`config.mk`:
```
export PLATFORM = asap7
export DESIGN_NAME = mem_stage
export DESIGN_NICKNAME = d
export VERILOG_FILES = /design/src/rtl/control_unit_types_pkg.sv /design/src/rtl/cpu_types_pkg.sv /design/src/rtl/llsc_link.sv /design/src/rtl/mem_stage.sv
export SDC_FILE = /design/constraint.sdc
export NUM_CORES = 1
export LEC_CHECK = 0
export BUFFER_PORTS_ARGS = -buffer_cell BUFx3_ASAP7_75t_R
export CAP_MARGIN = 5
export CORE_MARGIN = 1.2
export CORE_UTILIZATION = 50
export CORNER = WC
export DETAILED_ROUTE_END_ITERATION = 8
export PLACE_DENSITY = 0.82
export SLEW_MARGIN = 20
export SYNTH_ARGS = -nofsm -noshare
export SYNTH_HDL_FRONTEND = slang
export SYNTH_SLANG_ARGS = --single-unit
```
`constraint.sdc`:
```
# times in ps, capacitances in fF
create_clock -name CLK -period 1475 [get_ports CLK]
set_clock_uncertainty 10 [all_clocks]
set_input_delay 295 -clock CLK [delete_from_list [all_inputs] [get_ports CLK]]
set_output_delay 295 -clock CLK [all_outputs]
set_load 2 [all_outputs]
```
`src/rtl/control_unit_types_pkg.sv`:
```
// Purpose: control-path enums shared by pipeline stages.
package control_unit_types_pkg;

  // Write-back data source select
  typedef enum logic [1:0] {
    ALU = 2'd0,
    MEM = 2'd1,
    NPC = 2'd2
  } memtoreg_t;

  // Memory stage controller states
  typedef enum logic [1:0] {
    IDLE   = 2'd0,
    REQ    = 2'd1,
    HALTED = 2'd2
  } memstate_t;

endpackage

```
`src/rtl/cpu_types_pkg.sv`:
```
// Purpose: shared CPU datapath types (word and register-index widths).
package cpu_types_pkg;

  localparam int unsigned WORD_W = 32;
  localparam int unsigned REG_W  = 5;

  typedef logic [WORD_W-1:0] word_t;
  typedef logic [REG_W-1:0]  regbits_t;

endpackage

```
`src/rtl/llsc_link.sv`:
```
// Purpose: load-linked / store-conditional link register.
// Ports:
//   CLK, RST          clock, synchronous active-high reset
//   set, set_addr     LL completion: arm link on set_addr
//   clr               SC completion: disarm link
//   snoop_inv/addr    coherence invalidate; disarms on address match
//   valid, addr       current link state
import cpu_types_pkg::*;

module llsc_link (
  input  logic  CLK,
  input  logic  RST,
  input  logic  set,
  input  logic  clr,
  input  logic  snoop_inv,
  input  word_t snoop_addr,
  input  word_t set_addr,
  output logic  valid,
  output word_t addr
);

  logic  r_valid;
  word_t r_addr;

  // A same-cycle LL set takes priority over clear and snoop invalidate
  always_ff @(posedge CLK) begin
    if (RST) begin
      r_valid <= 1'b0;
      r_addr  <= '0;
    end else if (set) begin
      r_valid <= 1'b1;
      r_addr  <= set_addr;
    end else if (clr || (snoop_inv && (snoop_addr == r_addr))) begin
      r_valid <= 1'b0;
    end
  end

  assign valid = r_valid;
  assign addr  = r_addr;

endmodule

```
`src/rtl/mem_stage.sv`:
```
// Purpose: pipeline MEM stage. Issues data-cache requests, stalls the
// front of the pipeline until the cache answers, resolves LL/SC, handles
// halt, and loads the MEM/WB register.
// Ports:
//   CLK, RST                         clock, synchronous active-high reset
//   mm_*                             EX/MEM register contents
//   dhit, dmemload                   cache response
//   dmemREN/WEN, dmemaddr/store      cache request (combinational)
//   snoop_inv, snoop_addr            coherence invalidate
//   mm_stall                         freeze IF..EX/MEM (combinational)
//   wb_*                             MEM/WB register
//   stall_cycles                     saturating count of stall cycles
import cpu_types_pkg::*;
import control_unit_types_pkg::*;

module mem_stage (
  input  logic      CLK,
  input  logic      RST,
  input  logic      mm_valid,
  input  logic      mm_dREN,
  input  logic      mm_dWEN,
  input  logic      mm_ll,
  input  logic      mm_sc,
  input  memtoreg_t mm_MemtoReg,
  input  logic      mm_RegWEN,
  input  logic      mm_halt,
  input  regbits_t  mm_rd,
  input  word_t     mm_ALUOut,
  input  word_t     mm_store,
  input  word_t     mm_npc,
  input  logic      dhit,
  input  word_t     dmemload,
  output logic      dmemREN,
  output logic      dmemWEN,
  output word_t     dmemaddr,
  output word_t     dmemstore,
  input  logic      snoop_inv,
  input  word_t     snoop_addr,
  output logic      mm_stall,
  output logic      wb_valid,
  output logic      wb_RegWEN,
  output logic      wb_halt,
  output regbits_t  wb_rd,
  output word_t     wb_wdat,
  output word_t     stall_cycles
);

  localparam word_t STALL_MAX = '1;

  memstate_t r_state;
  memstate_t w_state_nxt;
  logic      r_post_rst;

  logic  w_active;
  logic  w_halt;
  logic  w_sc_ok;
  logic  w_sc_fail;
  logic  w_req;
  logic  w_done;
  logic  w_link_valid;
  word_t w_link_addr;
  logic  w_link_set;
  logic  w_link_clr;
  word_t w_wdat;

  logic     r_wb_valid;
  logic     r_wb_RegWEN;
  logic     r_wb_halt;
  regbits_t r_wb_rd;
  word_t    r_wb_wdat;
  word_t    r_stall_cycles;

  // State register; r_post_rst blocks any access in the cycle after reset
  always_ff @(posedge CLK) begin
    if (RST) begin
      r_state    <= IDLE;
      r_post_rst <= 1'b1;
    end else begin
      r_state    <= w_state_nxt;
      r_post_rst <= 1'b0;
    end
  end

  // Request/complete decode, next state and combinational cache outputs
  always_comb begin
    w_state_nxt = r_state;
    dmemREN     = 1'b0;
    dmemWEN     = 1'b0;
    dmemaddr    = '0;
    dmemstore   = '0;
    mm_stall    = 1'b0;

    w_active  = (r_state != HALTED) && !r_post_rst && mm_valid;
    w_halt    = w_active && (r_state == IDLE) && mm_halt;
    w_sc_ok   = w_link_valid && (w_link_addr == mm_ALUOut);
    // A failed SC (including link lost while waiting) never touches the cache
    w_sc_fail = mm_sc && !w_sc_ok;
    w_req     = w_active && !w_halt && (mm_dREN || mm_dWEN) && !w_sc_fail;
    w_done    = w_active && (!w_req || dhit);

    if (w_req) begin
      dmemREN   = mm_dREN;
      dmemWEN   = mm_dWEN;
      dmemaddr  = mm_ALUOut;
      dmemstore = mm_store;
    end

    mm_stall = (r_state == HALTED) || (w_req && !dhit);

    case (r_state)
      IDLE: begin
        if (w_halt)
          w_state_nxt = HALTED;
        else if (w_req && !dhit)
          w_state_nxt = REQ;
      end
      REQ: begin
        if (!w_req || dhit)
          w_state_nxt = IDLE;
      end
      HALTED:  w_state_nxt = HALTED;
      default: w_state_nxt = IDLE;
    endcase
  end

  // Write-back data select
  always_comb begin
    w_wdat = mm_ALUOut;
    if (mm_sc) begin
      w_wdat = WORD_W'(w_req && dhit);
    end else begin
      case (mm_MemtoReg)
        ALU:     w_wdat = mm_ALUOut;
        MEM:     w_wdat = dmemload;
        NPC:     w_wdat = mm_npc;
        default: w_wdat = mm_ALUOut;
      endcase
    end
  end

  assign w_link_set = w_done && mm_ll && w_req;
  assign w_link_clr = w_done && mm_sc;

  llsc_link u_link (
    .CLK        (CLK),
    .RST        (RST),
    .set        (w_link_set),
    .clr        (w_link_clr),
    .snoop_inv  (snoop_inv),
    .snoop_addr (snoop_addr),
    .set_addr   (mm_ALUOut),
    .valid      (w_link_valid),
    .addr       (w_link_addr)
  );

  // MEM/WB register; wb_halt stays high for as long as the stage is halted
  always_ff @(posedge CLK) begin
    if (RST) begin
      r_wb_valid  <= 1'b0;
      r_wb_RegWEN <= 1'b0;
      r_wb_halt   <= 1'b0;
      r_wb_rd     <= '0;
      r_wb_wdat   <= '0;
    end else begin
      r_wb_valid  <= w_done;
      r_wb_RegWEN <= w_done && mm_RegWEN;
      r_wb_halt   <= w_halt || (r_state == HALTED);
      if (w_done) begin
        r_wb_rd   <= mm_rd;
        r_wb_wdat <= w_wdat;
      end
    end
  end

  // Saturating stall counter; halted stalls are not counted
  always_ff @(posedge CLK) begin
    if (RST)
      r_stall_cycles <= '0;
    else if (mm_stall && (r_state != HALTED) && (r_stall_cycles != STALL_MAX))
      r_stall_cycles <= r_stall_cycles + WORD_W'(1);
  end

  assign wb_valid     = r_wb_valid;
  assign wb_RegWEN    = r_wb_RegWEN;
  assign wb_halt      = r_wb_halt;
  assign wb_rd        = r_wb_rd;
  assign wb_wdat      = r_wb_wdat;
  assign stall_cycles = r_stall_cycles;

endmodule

```
# Yosys cells after proc, flatten, opt, wreduce, memory -nomap -nowiden
# Index checks and enable logic that the tools add are counted.
# Widths: inputs -> output; s select.
[classes] n_addsub=1 eq_ne=10 mux=13 reduce_logical=33
[op_table] op="$mux 32" count=3
[op_table] op="$eq 32x32->1" count=2
[op_table] op="$pmux 32 s2" count=1
[op_table] op="$add 32x1->32 const B" count=1
[op_table] op="$ne 32x32->1 const B" count=1
[op_table] op="$logic_and 1x1->1" count=19
[op_table] op="$logic_not 1->1" count=6
[op_table] op="$mux 2" count=3
[op_table] op="$pmux 2 s3" count=1
[op_table] op="$logic_or 1x1->1" count=5
[op_table] op="$mux 1" count=5
[op_table] op="$eq 2x1->1 const B" count=2
[op_table] op="$eq 2x2->1 const B" count=2
[op_table] op="$ne 2x2->1 const B" count=2
[op_table] op="$ne 3x2->1 const B" count=1
[op_table] op="$logic_not 2->1" count=1
[op_table] op="$reduce_and 2->1" count=1
[op_table] op="$reduce_bool 2->1" count=1
[totals] ff_bits=108 input_bits=178 output_inout_bits=139

# Logic depth before layout (Yosys ltp)
# Gate-level depths: netlist of run 1.
[logic_depth] depth_word=16 depth_mapped=11

# Hierarchy
# Synthesis of run 1 repeated with hierarchy kept, for this count alone.
[unflattened] hier_cells=1014 area_unflattened_um2=112.951
[modules_own_cells] module="mem_stage" instances=1 cells_per_inst=792 area_per_inst_um2=85.832 seq_area_each_um2=21.870
[modules_own_cells] module="llsc_link" instances=1 cells_per_inst=222 area_per_inst_um2=27.119 seq_area_each_um2=9.623

# Least setup slack after synthesis of run 1
# Ideal clock, no wire load.
[synth_path] path_kind="input port to output port" startpoint="input port mm_ALUOut[14]" endpoint="output port dmemaddr[0]" arrival_ps=678.6 setup_slack_ps=491.4 path_stages=8 path_buffers=2 cell_sequence="XNOR2x2 -> OR5x1 -> NOR2x1 -> AND5x1 -> OA21x2 -> BUFx2 -> BUFx2 -> AND2x2"
[synth_between] elab_chain_cells=7
[synth_rtl] element="start, declared" line="mem_stage.sv:28" rtl="input word_t mm_ALUOut,"
[synth_rtl] element="$eq 32x32->1" line="mem_stage.sv:95" rtl="w_sc_ok = w_link_valid && (w_link_addr == mm_ALUOut);"
[synth_rtl] element="$logic_and 1x1->1" line="mem_stage.sv:95"
[synth_rtl] element="$logic_not 1->1" line="mem_stage.sv:97" rtl="w_sc_fail = mm_sc && !w_sc_ok;"
[synth_rtl] element="$logic_and 1x1->1" line="mem_stage.sv:97"
[synth_rtl] element="$logic_not 1->1" line="mem_stage.sv:98" rtl="w_req = w_active && !w_halt && (mm_dREN || mm_dWEN) && !w_sc_fail;"
[synth_rtl] element="$logic_and 1x1->1" line="mem_stage.sv:98"
[synth_rtl] element="$mux 32" line="mem_stage.sv:101" rtl="if (w_req) begin"
[synth_rtl] element="end, declared" line="mem_stage.sv:35" rtl="output word_t dmemaddr,"
# Every way passes these cells.

# Worst setup path in the final report of run 1
[layout_path] startpoint="input port mm_ALUOut[14]" endpoint="output port dmemstore[7]"
[layout_between] elab_chain_cells=7
[layout_rtl] element="$eq 32x32->1" line="mem_stage.sv:95"
[layout_rtl] element="$logic_and 1x1->1" line="mem_stage.sv:95"
[layout_rtl] element="$logic_not 1->1" line="mem_stage.sv:97"
[layout_rtl] element="$logic_and 1x1->1" line="mem_stage.sv:97"
[layout_rtl] element="$logic_not 1->1" line="mem_stage.sv:98"
[layout_rtl] element="$logic_and 1x1->1" line="mem_stage.sv:98"
[layout_rtl] element="$mux 32" line="mem_stage.sv:101"
[layout_rtl] element="end, declared" line="mem_stage.sv:36" rtl="output word_t dmemstore,"
# Every way passes these cells.

==> results of run 1 <==
sequential cells by signal, summed over array words and instances (netlist names):
register / count
wb_valid: 1
r_post_rst: 1
wb_rd: 5
wb_halt: 1
wb_wdat: 32
u_link.addr: 32
r_state: 2
u_link.valid: 1
stall_cycles: 32
wb_RegWEN: 1
worst max-delay path, stage by stage:
cell and delay, ps:
BUFx3 28, XNOR2x2 56, OR5x1 75, NOR2x1 21, AND5x1 76, OA21x2 107, BUFx3 110, AND2x2 57
BUFx3 29
through the flow:
step	setup slack (ps)	utilization (%)
6_report	296	63.0
5_1_grt	278	63.0
4_1_cts	299	62.7
3_5_place_dp	300	61.4
3_3_place_gp	309	61.4
2_1_floorplan	491	-
cell usage in the layout (no fill, tap or decap), types with 5 or more instances in the layout:
master and count:
BUFx4 9, INVx1 88, OA21x2 14, AND3x1 17
AO32x1 32, XOR2x2 7, XNOR2x2 31, OAI21x1 6
AND2x2 80, BUFx2 5, OR3x1 16, NAND2x1 50
AO21x1 65, OR5x1 10, BUFx3 317, AO22x1 35
DFFHQNx1 108, NOR2x1 37, OA211x2 53, AND4x1 9
OR4x1 20
final timing paths:
check	start	to	cells past startpoint
max	mm_ALUOut[14]	dmemstore[7]	9
min	stall_cycles[19]$_SDFFE_PP0P_	stall_cycles[19]$_SDFFE_PP0P_	1
max reg2reg	u_link.addr[14]$_SDFFE_PP0P_	u_link.addr[23]$_SDFFE_PP0P_	10
min reg2reg	stall_cycles[19]$_SDFFE_PP0P_	stall_cycles[19]$_SDFFE_PP0P_	1
cell type report:
class / instances / area (um^2)
Multi-Input combinational cell: 523 / 55.8
Inverter: 89 / 3.92
Tap cell: 104 / 3.03
Timing Repair Buffer: 326 / 28.8
Clock buffer: 11 / 1.47
Clock inverter: 5 / 1.15
Sequential cell: 108 / 31.5
Fill cell: 1053 / 73.7
power groups by stage:
stage	registers [uW]	logic, uW	clock network [uW]
floorplan	73.0	16.2	0
global placement	73.0	29.2	0
detailed placement	73.0	29.3	0
CTS	70.0	29.4	42.6
global route	70.1	30.6	44.8
finish	70.0	29.4	42.6
cell families (layout without fill, tap and decap cells):
| kind of cell | Yosys count | count (layout) |
|---|---|---|
| and+or+nand+nor | 255 | 255 |
| xor gates and xnor gates | 39 | 39 |
| AOI/OAI and AO/OA | 229 | 229 |
| DFF | 108 | 108 |
| buffers and inverters | 225 | 431 |
layer usage:
metal	GRT usage, %	share of wire (%)	up-vias
M1	-	-	3291
M2	24.7	34	4385
M3	23.1	45	719
M4	7.70	17	129
M5	3.26	4.3	0
M6	0	0	0
M7	0	0	-
==> flow_summary_export.csv, run 1 <==
group,metric,value,unit
status,outcome,"finished clean",
sta,setup_viol,0,
route,route.detailed.drc,0,
sta,slew_headroom,22.6,%
placed_design,portBuffers,316,
clock_tree,cts_buffers,9,
route,routed_wl,2820,um
final_layout,syn2layout_area_growth,23.4,%
die,core_region_area,199,um^2
run,maxCapViolCount,0,
power_and_ir_drop,clkPwrFrac,30.0,%
final_layout,layout.cells.non_filler,1166,
synthesis,synth_common_cells,"BUFx2 (108), DFFHQNx1 (108), INVx1 (89)",
power_and_ir_drop,netSwitchingPower,37.9,uW
synthesis,synth.distinct_cells,38,
clock_tree,insertion_delay,102,ps
die,rows,52,
die,die-area,278,um^2
power_and_ir_drop,leakage,1.87,uW
synthesis,syn_inst,856,
route,drtIter0Drc,210,
setup_path,crit_fanout,43,
setup_path,crit_arrival,874,ps
global_route,gr-usage-all-layers,12.0,%
synthesis,synthAdderAreaFrac,0,%
synthesis,async_flop_share,0,%
synthesis,syn_area_per_cell,0.119,um^2
setup_path,critical_path_required,1170,ps
power_and_ir_drop,p_total,142,uW
route,wl_per_cell,2.42,um
sta,fin_setup_tns,0,ps
die,ios,317,
synthesis,synth_fp_nets,1034,
power_and_ir_drop,p_int,102,uW
sta,post-route-min-period,1179,ps
sta,hold_viol,0,
synthesis,synth_compound_area_share,25.4,%
synthesis,yosys.area.top_type,"DFFHQNx1",
setup_path,end_kind,"primary output",
global_route,first_global_vias,8047,
power_and_ir_drop,p_sw_share,26.7,%
placed_design,dp_cells,1146,
route,viasPerCell,7.31,
global_route,grt_overflow,0,
power_and_ir_drop,ir_worst_vdd,0.635,mV
clock_tree,clock_path_buffers,2,
clock_tree,cts_max_level,3,
sta,fmaxAchievable,0.848,GHz
hold_path,holdCritPathClass,"reg -> reg",
die,start_util,51.1,%
sta,rsz0062_at_grt,"false",
route,antenna_left,0,
clock_tree,clock-root-buffer,"BUFx4",
die,die_w,16.7,um
route,wl_m2,948,um
power_and_ir_drop,seq_power_share,49.3,%
route,wl_m4,478,um
synthesis,yosysSeqAreaShare,30.9,%
synthesis,synthTopCellsByArea,"DFFHQNx1 (31%), BUFx2 (7.7%), AND2x2 (6.9%)",
power_and_ir_drop,p_per_area,1130,mW/mm^2
route,first_pass_iters,4,
power_and_ir_drop,combinationalPowerShare,20.7,%
clock_tree,clkSlewWorstSetupHoldPaths,53,ps
final_layout,final_nets,1235,
route,wl_m3,1270,um
sta,holdWs,79.1,ps
placed_design,place_congestion,0.586,
clock_tree,clock_sinks,108,
synthesis,yosys_register_bits,108,
die,die_y,16.7,um
global_route,grt_max_degree,59,
clock_tree,cts_setup_buffers,0,
synthesis,syn_area,102,um^2
synthesis,synth_top_cell_area_share,30.9,%
final_layout,fin_area,126,um^2
placed_design,placed_area,122,um^2
final_layout,diodes,0,
synthesis,synth_comb_area_leader,"compound AO/OA/AOI/OAI gates",
sta,worst_pin_slew,248,ps
placed_design,dp_hpwl,2260,um
setup_path,rrSetupSlack,733,ps
clock_tree,postCtsResizedCells,0,
setup_path,path_class,"in -> out",
global_route,grt_pass1_wl,4260,um
route,vias,8524,
final_layout,layout-drive-gt1-share,50.8,%
sta,slew_violations,0,
synthesis,ys_warn_count,1,
setup_path,startpoint_type,"input pin",
synthesis,synthXorXnorAreaFrac,6.16,%
synthesis,synth_flop_cell,"DFFHQNx1",
clock_tree,cts_tree,"done",
sta,period_share,79.9,%
clock_tree,ctsHoldBuffers,0,
synthesis,synth-simple-area-share,23.2,%
Note: power is estimated with default switching activity, not from simulation.
==> inputs of run 2 (changes only) <==
==> constraint.sdc (replaced) <==
# times in ps, capacitances in fF
create_clock -name CLK -period 1115 [get_ports CLK]
set_clock_uncertainty 10 [all_clocks]
set_input_delay 223 -clock CLK [delete_from_list [all_inputs] [get_ports CLK]]
set_output_delay 223 -clock CLK [all_outputs]
set_load 2 [all_outputs]
==> run 2 against run 1 <==
  * First-iteration DRC count is 1.4% higher
  * Non-clock buffer count grew 3
  * Global-route usage up 0.090 points
  * Critical endpoint is now mm_stall
==> flow_summary_export.csv, run 2 (synthesis results as in run 1) <==
group,metric,value,unit
power_and_ir_drop,ir_worst_vdd,0.666,mV
route,routed_wl,2880,um
die,ios,317,
route,first_pass_iters,4,
route,wl_per_cell,2.47,um
final_layout,most-common-layout-cells,"BUFx3 (319), DFFHQNx1 (108), INVx1 (88)",
clock_tree,cts_max_level,3,
run,maxCapViolCount,0,
route,wl_m3,1300,um
sta,slew_violations,0,
sta,period_share,84.8,%
die,start_util,51.1,%
placed_design,place_congestion,0.593,
route,route.detailed.drc,0,
die,rows,52,
setup_path,crit_fanout,74,
clock_tree,clock_path_buffers,2,
final_layout,final_common_cell,"BUFx3",
route,viasPerCell,7.34,
setup_path,critPathTopFamily,"simple AND/OR/NAND/NOR gates",
route,antenna_left,0,
setup_path,crit_arrival,712,ps
die,core_region_area,199,um^2
route,wl_m2,976,um
setup_path,rrSetupSlack,401,ps
setup_path,startpoint_type,"input pin",
final_layout,diodes,0,
clock_tree,clock-root-buffer,"BUFx4",
sta,setup_viol,0,
placed_design,pre_cts_ws,168,ps
setup_path,end_kind,"primary output",
power_and_ir_drop,p_total,180,uW
placed_design,placed_area,122,um^2
route,vias,8585,
route,wl_m4,476,um
power_and_ir_drop,leakage,1.88,uW
setup_path,max_stage_delay,78,ps
setup_path,crit_slowest_cell,"AND5x1",
sta,fmaxAchievable,1.06,GHz
clock_tree,clkSlewWorstSetupHoldPaths,50,ps
global_route,gr-usage-all-layers,12.1,%
power_and_ir_drop,p_per_area,1430,mW/mm^2
placed_design,portBuffers,316,
sta,fin_setup_tns,0,ps
sta,hold_viol,0,
clock_tree,cts_buffers,9,
clock_tree,clock_sinks,108,
final_layout,final_nets,1238,
sta,slew_headroom,36.9,%
setup_path,crit_top_cell,"BUFx3",
sta,worst_slack,170,ps
final_layout,multiInputGateArea,55.8,um^2
clock_tree,postCtsResizedCells,0,
setup_path,critical_path_required,882,ps
final_layout,fin_area,126,um^2
setup_path,crit_path_cell_trace,"BUFx3, XNOR2x2, OR5x1, NOR2x1, AND5x1, OA21x2, BUFx6f, AND2x2, AO21x1, BUFx3",
die,die-area,278,um^2
status,outcome,"finished clean",
route,drtIter0Drc,213,
global_route,grt_pass1_wl,4300,um
hold_path,holdCritPathClass,"reg -> reg",
clock_tree,insertion_delay,103,ps
clock_tree,ctsHoldBuffers,0,
sta,worst_pin_slew,202,ps
final_layout,syn2layout_area_growth,23.5,%
clock_tree,cts_tree,"done",
sta,rsz0062_at_grt,"false",
die,die_w,16.7,um
global_route,grt_overflow,0,
global_route,grt_max_degree,75,
final_layout,layout-drive-gt1-share,50.9,%
clock_tree,cts_setup_buffers,0,
placed_design,dp_hpwl,2290,um
sta,post-route-min-period,945,ps
setup_path,critPathBufInv,3,
final_layout,finish.utilization,63.1,%
final_layout,nFillCells,1076,
die,die_y,16.7,um
setup_path,path_class,"in -> out",
global_route,first_global_vias,7904,
final_layout,final-seq-area,31.5,um^2
## run 2: cell types whose count changed in the layout (fill, tap and decap cells not counted), sizes merged
| cell | delta |
|---|---|
| BUF | +1 |
| INV | +2 |
## run 2: path summary, 6_finish.rpt
path                                               startpoint                             to  cells after the start
worst min register to register  stall_cycles[19]$_SDFFE_PP0P_  stall_cycles[19]$_SDFFE_PP0P_                      1
worst max register to register   u_link.addr[14]$_SDFFE_PP0P_   u_link.addr[16]$_SDFFE_PP0P_                     10
worst min-delay path            stall_cycles[19]$_SDFFE_PP0P_  stall_cycles[19]$_SDFFE_PP0P_                      1
worst max-delay path                            mm_ALUOut[14]                       mm_stall                     10
## run 2: final cells by class
type / instances / area share [%]
tap: 104 / 2.41
sequential: 108 / 25.0
timing repair buffer: 329 / 23.3
inverter: 89 / 3.12
multi-input combinational: 523 / 44.4
clock buffer: 9 / 0.730
clock inverter: 7 / 1.07
## run 2: worst register-to-register path, delay by kind of cell (launching register included)
family	cells	stage delay [ps]
AND/OR/NAND/NOR	4	228
buffers and inverters	3	170
flip-flops	1	120
AO/OA/AOI/OAI	2	94
XOR/XNOR	1	67
## run 2: per-stage QoR
| step | instances | hold slack (ps) |
|---|---|---|
| final | 1169 | 78.8 |
| after global routing | 1169 | 82.3 |
| after detailed placement | 1146 | 79.0 |
| after floorplan | 856 | 73.3 |
| after CTS | 1162 | 78.6 |
| after global placement | 1146 | 77.5 |
## run 2: power breakdown
part / internal (uW) / total [uW] / switching, uW
sequential: 91.6 / 92.6 / 0.708
clock: 15.0 / 48.5 / 33.5
combinational: 21.5 / 39.0 / 15.9
## run 2: per-layer routing
layer / up-vias / GRT usage (%) / part of all wire [%]
M1: 3297 / - / -
M2: 4415 / 25.2 / 34
M3: 730 / 23.2 / 45
M4: 143 / 7.38 / 17
M5: 0 / 3.36 / 4.5
M6: 0 / 0 / 0
M7: - / 0 / 0
